<file path="src/rtl/data_mem_arbiter.sv">
`default_nettype none
// +--------------------------------------------------------------------------+
// | Module   : data_mem_arbiter                                              |
// | Brief    : round-robin core/debug arbiter for the 32x8 data memory, with |
// |            optional debug lock (enabled by DATA_MEM_ARB_LOCK_EN)         |
// | Revision : 1.0                                                           |
// +--------------------------------------------------------------------------+
module data_mem_arbiter #(
  parameter int ADDR_W   = 5,
  parameter int DATA_W   = 8,
  parameter int LOCK_MAX = 16
) (
  input  logic              clk,
  input  logic              reset,
  input  logic              core_req,
  input  logic              core_we,
  input  logic [ADDR_W-1:0] core_addr,
  input  logic [DATA_W-1:0] core_wdata,
  output logic              core_gnt,
  output logic              core_stall,
  output logic              core_rvalid,
  output logic [DATA_W-1:0] core_rdata,
  input  logic              dbg_req,
  input  logic              dbg_we,
  input  logic [ADDR_W-1:0] dbg_addr,
  input  logic [DATA_W-1:0] dbg_wdata,
  input  logic              dbg_lock,
  output logic              dbg_gnt,
  output logic              dbg_rvalid,
  output logic [DATA_W-1:0] dbg_rdata,
  output logic              mem_we,
  output logic [ADDR_W-1:0] mem_addr,
  output logic [DATA_W-1:0] mem_wdata,
  input  logic [DATA_W-1:0] mem_rdata
);

`ifdef DATA_MEM_ARB_LOCK_EN
  localparam logic c_lock_en = 1'b1;
`else
  localparam logic c_lock_en = 1'b0;
`endif
  localparam logic [7:0] c_lock_max = 8'(LOCK_MAX);

  typedef enum logic [0:0] {
    S_IDLE = 1'b0,
    S_LOCK = 1'b1
  } state_t;

  state_t            r_state, w_state_nxt;
  logic              r_last_dbg, w_last_dbg_nxt;
  logic [7:0]        r_lock_cnt, w_lock_cnt_nxt;
  logic              w_core_gnt, w_dbg_gnt;
  logic              r_core_rvalid, r_dbg_rvalid;
  logic [DATA_W-1:0] r_core_rdata, r_dbg_rdata;

  // Grants are held off entirely while reset is high.
  always_comb begin
    w_core_gnt = 1'b0;
    w_dbg_gnt  = 1'b0;
    if (!reset) begin
      if (r_state == S_LOCK) begin
        w_dbg_gnt = dbg_req;
      end else if (core_req && dbg_req) begin
        w_core_gnt = r_last_dbg;
        w_dbg_gnt  = !r_last_dbg;
      end else begin
        w_core_gnt = core_req;
        w_dbg_gnt  = dbg_req;
      end
    end
  end

  always_comb begin
    w_state_nxt    = r_state;
    w_lock_cnt_nxt = r_lock_cnt;
    w_last_dbg_nxt = r_last_dbg;
    if (w_core_gnt || w_dbg_gnt) begin
      w_last_dbg_nxt = w_dbg_gnt;
    end
    case (r_state)
      S_IDLE: begin
        // A one-grant limit is satisfied by the entering grant itself.
        if (c_lock_en && w_dbg_gnt && dbg_lock && (c_lock_max > 8'd1)) begin
          w_state_nxt    = S_LOCK;
          w_lock_cnt_nxt = 8'd1;
        end
      end
      S_LOCK: begin
        if (w_dbg_gnt) begin
          w_lock_cnt_nxt = r_lock_cnt + 8'd1;
        end
        if (!dbg_lock || (w_dbg_gnt && (w_lock_cnt_nxt >= c_lock_max))) begin
          w_state_nxt    = S_IDLE;
          w_lock_cnt_nxt = 8'd0;
          w_last_dbg_nxt = 1'b1;
        end
      end
      default: begin
        w_state_nxt    = S_IDLE;
        w_lock_cnt_nxt = 8'd0;
      end
    endcase
  end

  always_ff @(posedge clk) begin
    if (reset) begin
      r_state       <= S_IDLE;
      r_last_dbg    <= 1'b1;
      r_lock_cnt    <= 8'd0;
      r_core_rvalid <= 1'b0;
      r_dbg_rvalid  <= 1'b0;
      r_core_rdata  <= '0;
      r_dbg_rdata   <= '0;
    end else begin
      r_state       <= w_state_nxt;
      r_last_dbg    <= w_last_dbg_nxt;
      r_lock_cnt    <= w_lock_cnt_nxt;
      r_core_rvalid <= w_core_gnt && !core_we;
      r_dbg_rvalid  <= w_dbg_gnt && !dbg_we;
      if (w_core_gnt && !core_we) begin
        r_core_rdata <= mem_rdata;
      end
      if (w_dbg_gnt && !dbg_we) begin
        r_dbg_rdata <= mem_rdata;
      end
    end
  end

  always_comb begin
    mem_we    = 1'b0;
    mem_addr  = '0;
    mem_wdata = '0;
    if (w_core_gnt) begin
      mem_we    = core_we;
      mem_addr  = core_addr;
      mem_wdata = core_wdata;
    end else if (w_dbg_gnt) begin
      mem_we    = dbg_we;
      mem_addr  = dbg_addr;
      mem_wdata = dbg_wdata;
    end
  end

  assign core_gnt    = w_core_gnt;
  assign dbg_gnt     = w_dbg_gnt;
  assign core_stall  = core_req && !w_core_gnt;
  // A read pending across a reset assertion is dropped.
  assign core_rvalid = r_core_rvalid && !reset;
  assign dbg_rvalid  = r_dbg_rvalid && !reset;
  assign core_rdata  = r_core_rdata;
  assign dbg_rdata   = r_dbg_rdata;

endmodule
`default_nettype wire

</file>
<file path="config.mk">
export PLATFORM = ihp-sg13g2
export DESIGN_NAME = data_mem_arbiter
export DESIGN_NICKNAME = d
export VERILOG_FILES = /design/src/rtl/data_mem_arbiter.sv
export SDC_FILE = /design/constraint.sdc
export NUM_CORES = 1
export LEC_CHECK = 0
export BUFFER_PORTS_ARGS = -buffer_cell sg13g2_buf_1
export CAP_MARGIN = 20
export CORE_ASPECT_RATIO = 1.2
export CORE_MARGIN = 24
export CORE_UTILIZATION = 49
export CTS_BUF_LIST = sg13g2_buf_4 sg13g2_buf_8
export DETAILED_ROUTE_END_ITERATION = 12
export PLACE_DENSITY = 0.83
export SKIP_CTS_REPAIR_TIMING = 1
export SLEW_MARGIN = 10
export SYNTH_ARGS = -nofsm -noshare
export SYNTH_HDL_FRONTEND = slang
export SYNTH_SLANG_ARGS = --single-unit
</file>
<file path="constraint.sdc">
create_clock -name clk -period 1.1 [get_ports clk]
set_input_delay 0.11 -clock clk [delete_from_list [all_inputs] [get_ports clk]]
set_output_delay 0.11 -clock clk [all_outputs]
set_load 0.01 [all_outputs]
</file>
==> results.yml, run 1 <==
status:
  status: "finished with violations"
  violations: "setup timing"
timing:
  tightest_slew_ps: 283
  slew_headroom_pct: 88.7
  skew_ps: 5.67
  fanout_violations: 0
  rsz0062_at_grt: "yes"
  fin_crit_ps: 1160
  hold_viol: 0
  fin_crit_sh_pct: 105
  slew_viol_final: 0
  max_freq_mhz: 865
  finalWorstSetupSlack_ps: -55.9
  final-setup-viol-count: 5
detailed_routing:
  drc_errors: 0
  drt-initial-drc-count: 84
  metal4WireLength_um: 186
  routedWlPerCell_um: 23.2
  dr.pass1.iters: 4
  postRouteWirelength_um: 6520
  dr_wl_metal3_um: 2140
  vias_per_cell: 5.04
  vias: 1415
  antenna_left: 0
  metal2Wirelength_um: 4200
setup_path:
  r2r-start: "r_state"
  arrival_ps: 1050
  worstPathMaxFanout: 5
  cp-end-kind: "output port"
  crit_type: "flop to output port"
  required_ps: 990
  critPathLaunchType: "flop"
  crit_start: "r_state"
clocking:
  clkSinkCount: 28
  cts.path.max_buffers: 2
  htreeDepth: 2
  cts_made_buffers: 5
  clkSlewWorstSetupHoldPaths_ps: 50
  cts_root_buf: "buf_4"
  cts_tree: "built"
  clk_latency_ps: 200
grt:
  grt_max_degree: 9
  grt_antenna_before_repair: 0
  grt_remaining_overflow: 0
  top_usage_layer: "Metal2"
  grt_usage_pct: 5.98
  grtUsagemetal4_pct: 0
  gr-usage-metal2_pct: 18.3
  grt_use_metal3_pct: 7.26
  first_global_vias: 1388
  grt_pass1_wl_um: 9600
die:
  ios: 76
  start_util_pct: 52.8
  tapCellCount: 0
  die_height_um: 129
  fp.coreArea_um2: 5080
  dieArea_um2: 14900
  die_w_um: 116
  core.rowCount: 20
synthesis:
  yosys.area.top_type_share_pct: 51.2
  synth-seq-cells: 28
  ys_types: 29
  synth_top_area_cell: "dfrbpq_1"
  synth_common_cells: "28 x dfrbpq_1, 20 x inv_1, 14 x a22oi_1, 14 x and2_1, 12 x a21oi_1"
  synth-warning-count: 1
  synth.cell_area_um2: 2680
  syn_area_per_cell_um2: 16.6
  synthCells: 161
  synth.top_cells.by_area: "dfrbpq_1 51%, mux2_1 6.1%, a22oi_1 5.7%, and2_1 4.7%, inv_1 4.1%"
  yosysSeqAreaShare_pct: 51.2
  ys_dominant_reg_cell: "dfrbpq_1"
  synth.most_common_cell: "dfrbpq_1"
cells_and_area:
  syn_to_final_growth_pct: 35.5
  final_cells: 281
  antenna_cells: 0
  drive_gt1_share_pct: 11.7
  nNetsFinal: 324
  fin_util_pct: 71.5
hold_path:
  hp-start: "mem_rdata[3]"
  holdCritPathClass: "input pin to flop"
job:
  cap_violations: 0
power_and_ir_drop:
  powerDensity_nw_per_um2: 549
  ir_worst_vdd_v: 0.00639
  power.leakage_nw: 107
placed_design:
  dp_hpwl_um: 5620
  gp_congestion: 0.504
  port_buffers: 75
  placedCellCount: 270
-- routing by layer --
layer,part of all wire (%),up-vias
Metal1,-,771
Metal4,2.9,0
Metal5,0,-
Metal2,64,608
Metal3,33,36
-- cell type report --
class / count / area (um2)
clock buffer: 5 / 72.6
inverter: 20 / 111
multi-input combinational: 105 / 1110
sequential: 28 / 1380
tie: 28 / 203
timing repair buffer: 95 / 758
fill: 256 / 1450
-- critical path, cell delays in order, from the launching register on --
cell	delay (ps)
dfrbpq_2	200
nand2b_2	110
nor3_2	170
buf_1	130
buf_1	80
a22oi_1	50
inv_1	40
buf_2	80
-- logic make-up after synthesis --
logic type	Yosys count	synth area share, %
other	1	0.271
buffers and inverters	27	7.38
AOI/OAI and AO/OA	31	11.7
muxes	9	6.09
and+or+nand+nor	63	22.3
xor gates and xnor gates	2	1.08
DFF	28	51.2
-- report_power, final --
part / total, mW / internal (mW) / switching (mW)
logic: 0.221 / 0.104 / 0.118
registers: 1.41 / 1.40 / 0.00712
clock network: 0.366 / 0.168 / 0.198
total: 1.99 / 1.67 / 0.323
-- flip-flops by register name (all words and copies together) (netlist names) --
register and count:
core_rdata 8, dbg_rdata 8, r_core_rvalid 1, r_dbg_rvalid 1, r_last_dbg 1, r_lock_cnt 8, r_state 1
-- layout by cell type (no fill, tap or decap), types with 5 or more instances in the layout --
cell and instances:
buf_1 76, tiehi 28, dfrbpq_1 26, inv_1 19
buf_2 16, a22oi_1 14, and2_1 14, a21oi_1 12
nand2_1 10, mux2_1 9, nand2b_1 9, nor2b_1 7
buf_4 6, nor2_1 5
-- per-stage QoR --
stage / total power, mW / setup slack (ps) / cell area [um2] / TNS [ps] / hold WS, ps
final: 1.99 / -55.9 / 3630 / -104 / 95.6
after floorplan: 1.53 / 105 / 2880 / 0 / 209
after detailed placement: 1.62 / 36.0 / 3460 / 0 / 279
after global routing: 2.07 / -155 / 3630 / -1590 / 94.5
after CTS: 1.99 / -107 / 3530 / -1190 / 88.7
after global placement: 1.62 / 55.9 / 3460 / 0 / 276
-- final timing paths --
kind | slack [ps] | depth (start not counted) | endpoint
hold / removal | 100 | 3 | core_rdata[3]
setup reg to reg | 40 | 6 | core_rdata[6]
hold reg to reg | 290 | 1 | r_lock_cnt[7]
setup / recovery | -60 | 7 | mem_wdata[2]
Power figures use the tool's default switching activity.
==> run 2: changes to the inputs <==
--- a/config.mk
+++ b/config.mk
@@ -13,6 +13,7 @@
 export CTS_BUF_LIST = sg13g2_buf_4 sg13g2_buf_8
 export DETAILED_ROUTE_END_ITERATION = 12
 export PLACE_DENSITY = 0.83
+export RECOVER_POWER = 100
 export SKIP_CTS_REPAIR_TIMING = 1
 export SLEW_MARGIN = 10
 export SYNTH_ARGS = -nofsm -noshare
==> run 2 against run 1 <==
Net effect: the flow still finishes with violations (setup timing); largest cell class unchanged; total power decreased by 0.22%; critical path depth is the same; final cell count did not move; die area stayed put.
==> results.yml, run 2 (same netlist as run 1, synthesis figures left out) <==
clocking:
  cts_made_buffers: 5
  clkSinkCount: 28
  cts_root_buf: "buf_4"
  cts_tree: "built"
  clkSlewWorstSetupHoldPaths_ps: 50
  clk_latency_ps: 200
  htreeDepth: 2
  cts.path.max_buffers: 2
detailed_routing:
  drc_errors: 0
  dr.pass1.iters: 4
  vias: 1416
  routedWlPerCell_um: 23.2
  postRouteWirelength_um: 6520
  dr_wl_metal3_um: 2140
  metal4WireLength_um: 212
  vias_per_cell: 5.04
  metal2Wirelength_um: 4170
  antenna_left: 0
  drt-initial-drc-count: 79
timing:
  rsz0062_at_grt: "yes"
  fin_crit_ps: 1160
  hold_viol: 0
  finalWorstSetupSlack_ps: -55.4
  final-setup-viol-count: 10
  max_freq_mhz: 866
  tightest_slew_ps: 238
  slew_viol_final: 0
  fin_tns_setup_ps: -172
  slew_headroom_pct: 90.5
  skew_ps: 5.67
  fin_crit_sh_pct: 105
  fanout_violations: 0
power_and_ir_drop:
  powerDensity_nw_per_um2: 550
  power_switching_mw: 0.321
  ir_worst_vdd_v: 0.00652
  seqPwrFrac_pct: 70.7
  power.leakage_nw: 107
  clkPwrFrac_pct: 18.3
  p_int_mw: 1.67
  switching_share_pct: 16.1
  power_frac_comb_pct: 11.0
hold_path:
  holdCritPathClass: "input pin to flop"
setup_path:
  arrival_ps: 1050
  cp-end-kind: "output port"
  critPathLaunchType: "flop"
  worstSetupEndpoint: "mem_wdata[2]"
  crit_type: "flop to output port"
  r2r_slack_ps: -30
  worstPathMaxFanout: 5
  r2r-start: "r_state"
  r2r-end: "core_rdata[5]"
  crit_start: "r_state"
  required_ps: 990
  r2r_cells: 6
placed_design:
  dp_hpwl_um: 5620
  gp_congestion: 0.504
  port_buffers: 75
  preCtsSetupSlack_ps: 36.0
cells_and_area:
  nNetsFinal: 324
  final_cell_mix: "77 x buf_1, 28 x tiehi, 26 x dfrbpq_1, 19 x inv_1, 16 x buf_2"
  drive_gt1_share_pct: 11.4
  fin_util_pct: 71.1
  syn_to_final_growth_pct: 34.9
  multi_input_comb_area_um2: 1110
  regArea_um2: 1380
  final_common_cell: "buf_1"
  nFillCells: 258
  antenna_cells: 0
grt:
  grt_max_degree: 9
  grt_antenna_before_repair: 0
  grt_pass1_wl_um: 9600
  grt_remaining_overflow: 0
  grt_usage_pct: 5.98
  first_global_vias: 1388
status:
  status: "finished with violations"
  violations: "setup timing"
die:
  die_w_um: 116
  start_util_pct: 52.8
  core.rowCount: 20
  ios: 76
  tapCellCount: 0
  dieArea_um2: 14900
  die_height_um: 129
  fp.coreArea_um2: 5080
job:
  cap_violations: 0
## run 2: changes by cell type in the layout (fill, tap and decap cells not counted)
cell / before / now
buf_1: 76 / 77
buf_8: 2 / 1
## run 2: worst min path at each step
stage | from | end | slack (ps) | cells past startpoint
2_1_floorplan | mem_rdata[7] | core_rdata[7] | 210 | 2
3_3_place_gp | r_lock_cnt[6] | r_lock_cnt[6] | 280 | 1
3_5_place_dp | r_lock_cnt[7] | r_lock_cnt[7] | 280 | 1
4_1_cts | mem_rdata[0] | core_rdata[0] | 90 | 3
5_1_grt | mem_rdata[4] | core_rdata[4] | 90 | 3
6_report | mem_rdata[1] | core_rdata[1] | 100 | 3
## run 2: critical path: stages, from the launching register on
cell and delay (ps):
dfrbpq_2 200, nand2b_2 110, nor3_2 170, buf_1 130, buf_1 80, a22oi_1 50
inv_1 40, buf_2 80
## run 2: power by group through the flow
stage                     Clock (mW)  Sequential [mW]  Combinational [mW]
final                          0.364             1.41               0.219
after global placement             0             1.42               0.197
after floorplan                    0             1.43               0.104
after detailed placement           0             1.42               0.201
after global routing           0.419             1.40               0.243
after CTS                      0.383             1.40               0.202
## run 2: metal layers
metal	vias up	share of wire (%)	GRT usage, %
Metal1	770	-	-
Metal2	612	64	18.3
Metal3	34	33	7.26
Metal4	0	3.2	0
Metal5	-	0	0
## run 2: final cells by class
cell class	count	area share [%]
timing repair buffer	95	20.5
multi-input combinational	105	30.7
inverter	20	3.06
tie	28	5.62
clock buffer	5	2.01
sequential	28	38.1
## run 2: through the flow
step	power [mW]	area (um2)	hold WS, ps	instances
final	1.99	3610	96.4	281
after global routing	2.07	3610	94.5	281
after CTS	1.99	3530	88.7	275
after detailed placement	1.62	3460	279	270
after global placement	1.62	3460	276	270
after floorplan	1.53	2880	209	188
==> run 3: changes to the inputs <==
--- a/config.mk
+++ b/config.mk
@@ -12,6 +12,7 @@
 export CORE_UTILIZATION = 49
 export CTS_BUF_LIST = sg13g2_buf_4 sg13g2_buf_8
 export DETAILED_ROUTE_END_ITERATION = 12
+export MAX_ROUTING_LAYER = Metal4
 export PLACE_DENSITY = 0.83
 export RECOVER_POWER = 100
 export SKIP_CTS_REPAIR_TIMING = 1
==> constraint.sdc (replaced) <==
create_clock -name clk -period 1.1 [get_ports clk]
set_input_delay 0.11 -clock clk [delete_from_list [all_inputs] [get_ports clk]]
set_output_delay 0.11 -clock clk [all_outputs]
set_load 0.1 [all_outputs]
==> run 3 against run 2 <==
Net effect: the flow still finishes with violations (setup timing); core utilization up 11 points; critical path depth is 1 lower; sequential share of layout area is 5.1 points lower; non-clock buffer count unchanged.
==> results.yml, run 3 (same netlist as run 1, synthesis figures left out) <==
hold_path:
  hp-start: "mem_rdata[6]"
  hold-path-cell-count: 3
  holdCritPathClass: "input pin to flop"
  hold_end: "core_rdata[6]"
grt:
  grt_usage_pct: 8.92
  grt_max_degree: 9
  grt_pass1_wl_um: 10000
  grt_antenna_before_repair: 0
  grt_remaining_overflow: 0
  first_global_vias: 1462
timing:
  fanout_violations: 0
  slew_viol_final: 0
  max_freq_mhz: 837
  hold_viol: 0
  finalWorstSetupSlack_ps: -94.8
  fin_crit_sh_pct: 109
  slew_headroom_pct: 82.8
  tightest_slew_ps: 432
  final-setup-viol-count: 15
  rsz0062_at_grt: "yes"
  fin_crit_ps: 1190
  fin_tns_setup_ps: -1070
  skew_ps: 3.00
setup_path:
  critPathLaunchType: "flop"
  r2r_cells: 7
  r2r-start: "r_state"
  r2r_slack_ps: 40
  r2r-end: "core_rdata[3]"
  worstPathMaxFanout: 8
  required_ps: 990
  crit_type: "flop to output port"
  cp-end-kind: "output port"
  arrival_ps: 1080
detailed_routing:
  vias_per_cell: 5.35
  vias: 1504
  routedWlPerCell_um: 27.7
  postRouteWirelength_um: 7780
  drt-initial-drc-count: 102
  dr.pass1.iters: 4
  drc_errors: 0
  antenna_left: 0
die:
  dieArea_um2: 14900
  tapCellCount: 0
  die_height_um: 129
  fp.coreArea_um2: 5080
  ios: 76
  core.rowCount: 20
  die_w_um: 116
  start_util_pct: 52.8
cells_and_area:
  drive_gt1_share_pct: 17.4
  final_cell_mix: "69 x buf_1, 28 x tiehi, 26 x dfrbpq_1, 14 x a22oi_1, 14 x and2_1"
  final_cells: 281
  nNetsFinal: 324
  final_common_cell: "buf_1"
  syn_to_final_growth_pct: 55.5
  antenna_cells: 0
clocking:
  cts_tree: "built"
  cts.path.max_buffers: 2
  clk_latency_ps: 190
  cts_root_buf: "buf_4"
  clkSlewWorstSetupHoldPaths_ps: 50
  cts_made_buffers: 5
  htreeDepth: 2
  clkSinkCount: 28
placed_design:
  placedCellCount: 271
  port_buffers: 75
  gp_congestion: 0.625
  dp_hpwl_um: 5820
power_and_ir_drop:
  fin_total_pwr_mw: 2.32
  powerDensity_nw_per_um2: 558
  power.leakage_nw: 101
  ir_worst_vdd_v: 0.00425
status:
  status: "finished with violations"
  violations: "setup timing"
job:
  cap_violations: 0
## run 3: cell types whose count changed in the layout (fill, tap and decap cells not counted)
| cell | change |
|---|---|
| buf_1 | -8 |
| buf_16 | +9 |
| buf_2 | -12 |
| buf_8 | +11 |
| inv_1 | -9 |
| inv_2 | -1 |
| inv_4 | +10 |
## run 3: layer usage
metal   up-vias  wire length, um  global-route usage [%]
Metal3       26             2550                    7.61
Metal4        0              107                       0
Metal2      705             5120                    19.6
Metal1      773                -                       -
Metal5        -                0                       -
## run 3: worst max path at each step
stage                        from           end  slack [ps]  depth (start not counted)
after floorplan             reset   core_rvalid         -30                          3
after global placement    dbg_req  mem_wdata[6]          90                          7
after detailed placement    reset   mem_addr[0]          50                          8
after CTS                 r_state   mem_addr[0]        -150                          6
after global routing      r_state   mem_addr[1]        -160                          6
final                     r_state   mem_addr[1]         -90                          6
## run 3: where the power goes
part	total, mW	switching (mW)	internal [mW]
clock network	0.370	0.202	0.168
registers	1.41	0.00729	1.40
logic	0.549	0.339	0.210
## run 3: area by class of cell
type                            instances  area (um2)
Timing Repair Buffer                   95        1240
Tie cell                               28         203
Fill cell                             178         913
Clock buffer                            5        72.6
Inverter                               20         163
Sequential cell                        28        1380
Multi-Input combinational cell        105        1110
## run 3: worst max-delay path: stages, from the launching register on
cell and delay (ps):
dfrbpq_2 190, nand2b_2 110, nor3_2 190, buf_8 140, a22oi_1 100, inv_4 60
buf_16 90
## run 3: per-stage QoR
step	hold WS [ps]	area (um2)	utilization, %	setup WS, ps
after floorplan	209	2950	-	-33.1
after global placement	275	3790	74.6	92.6
after detailed placement	279	3790	74.6	50.8
after CTS	87.0	3860	76.0	-154
after global routing	97.5	4170	82.0	-163
final	102	4170	82.0	-94.8
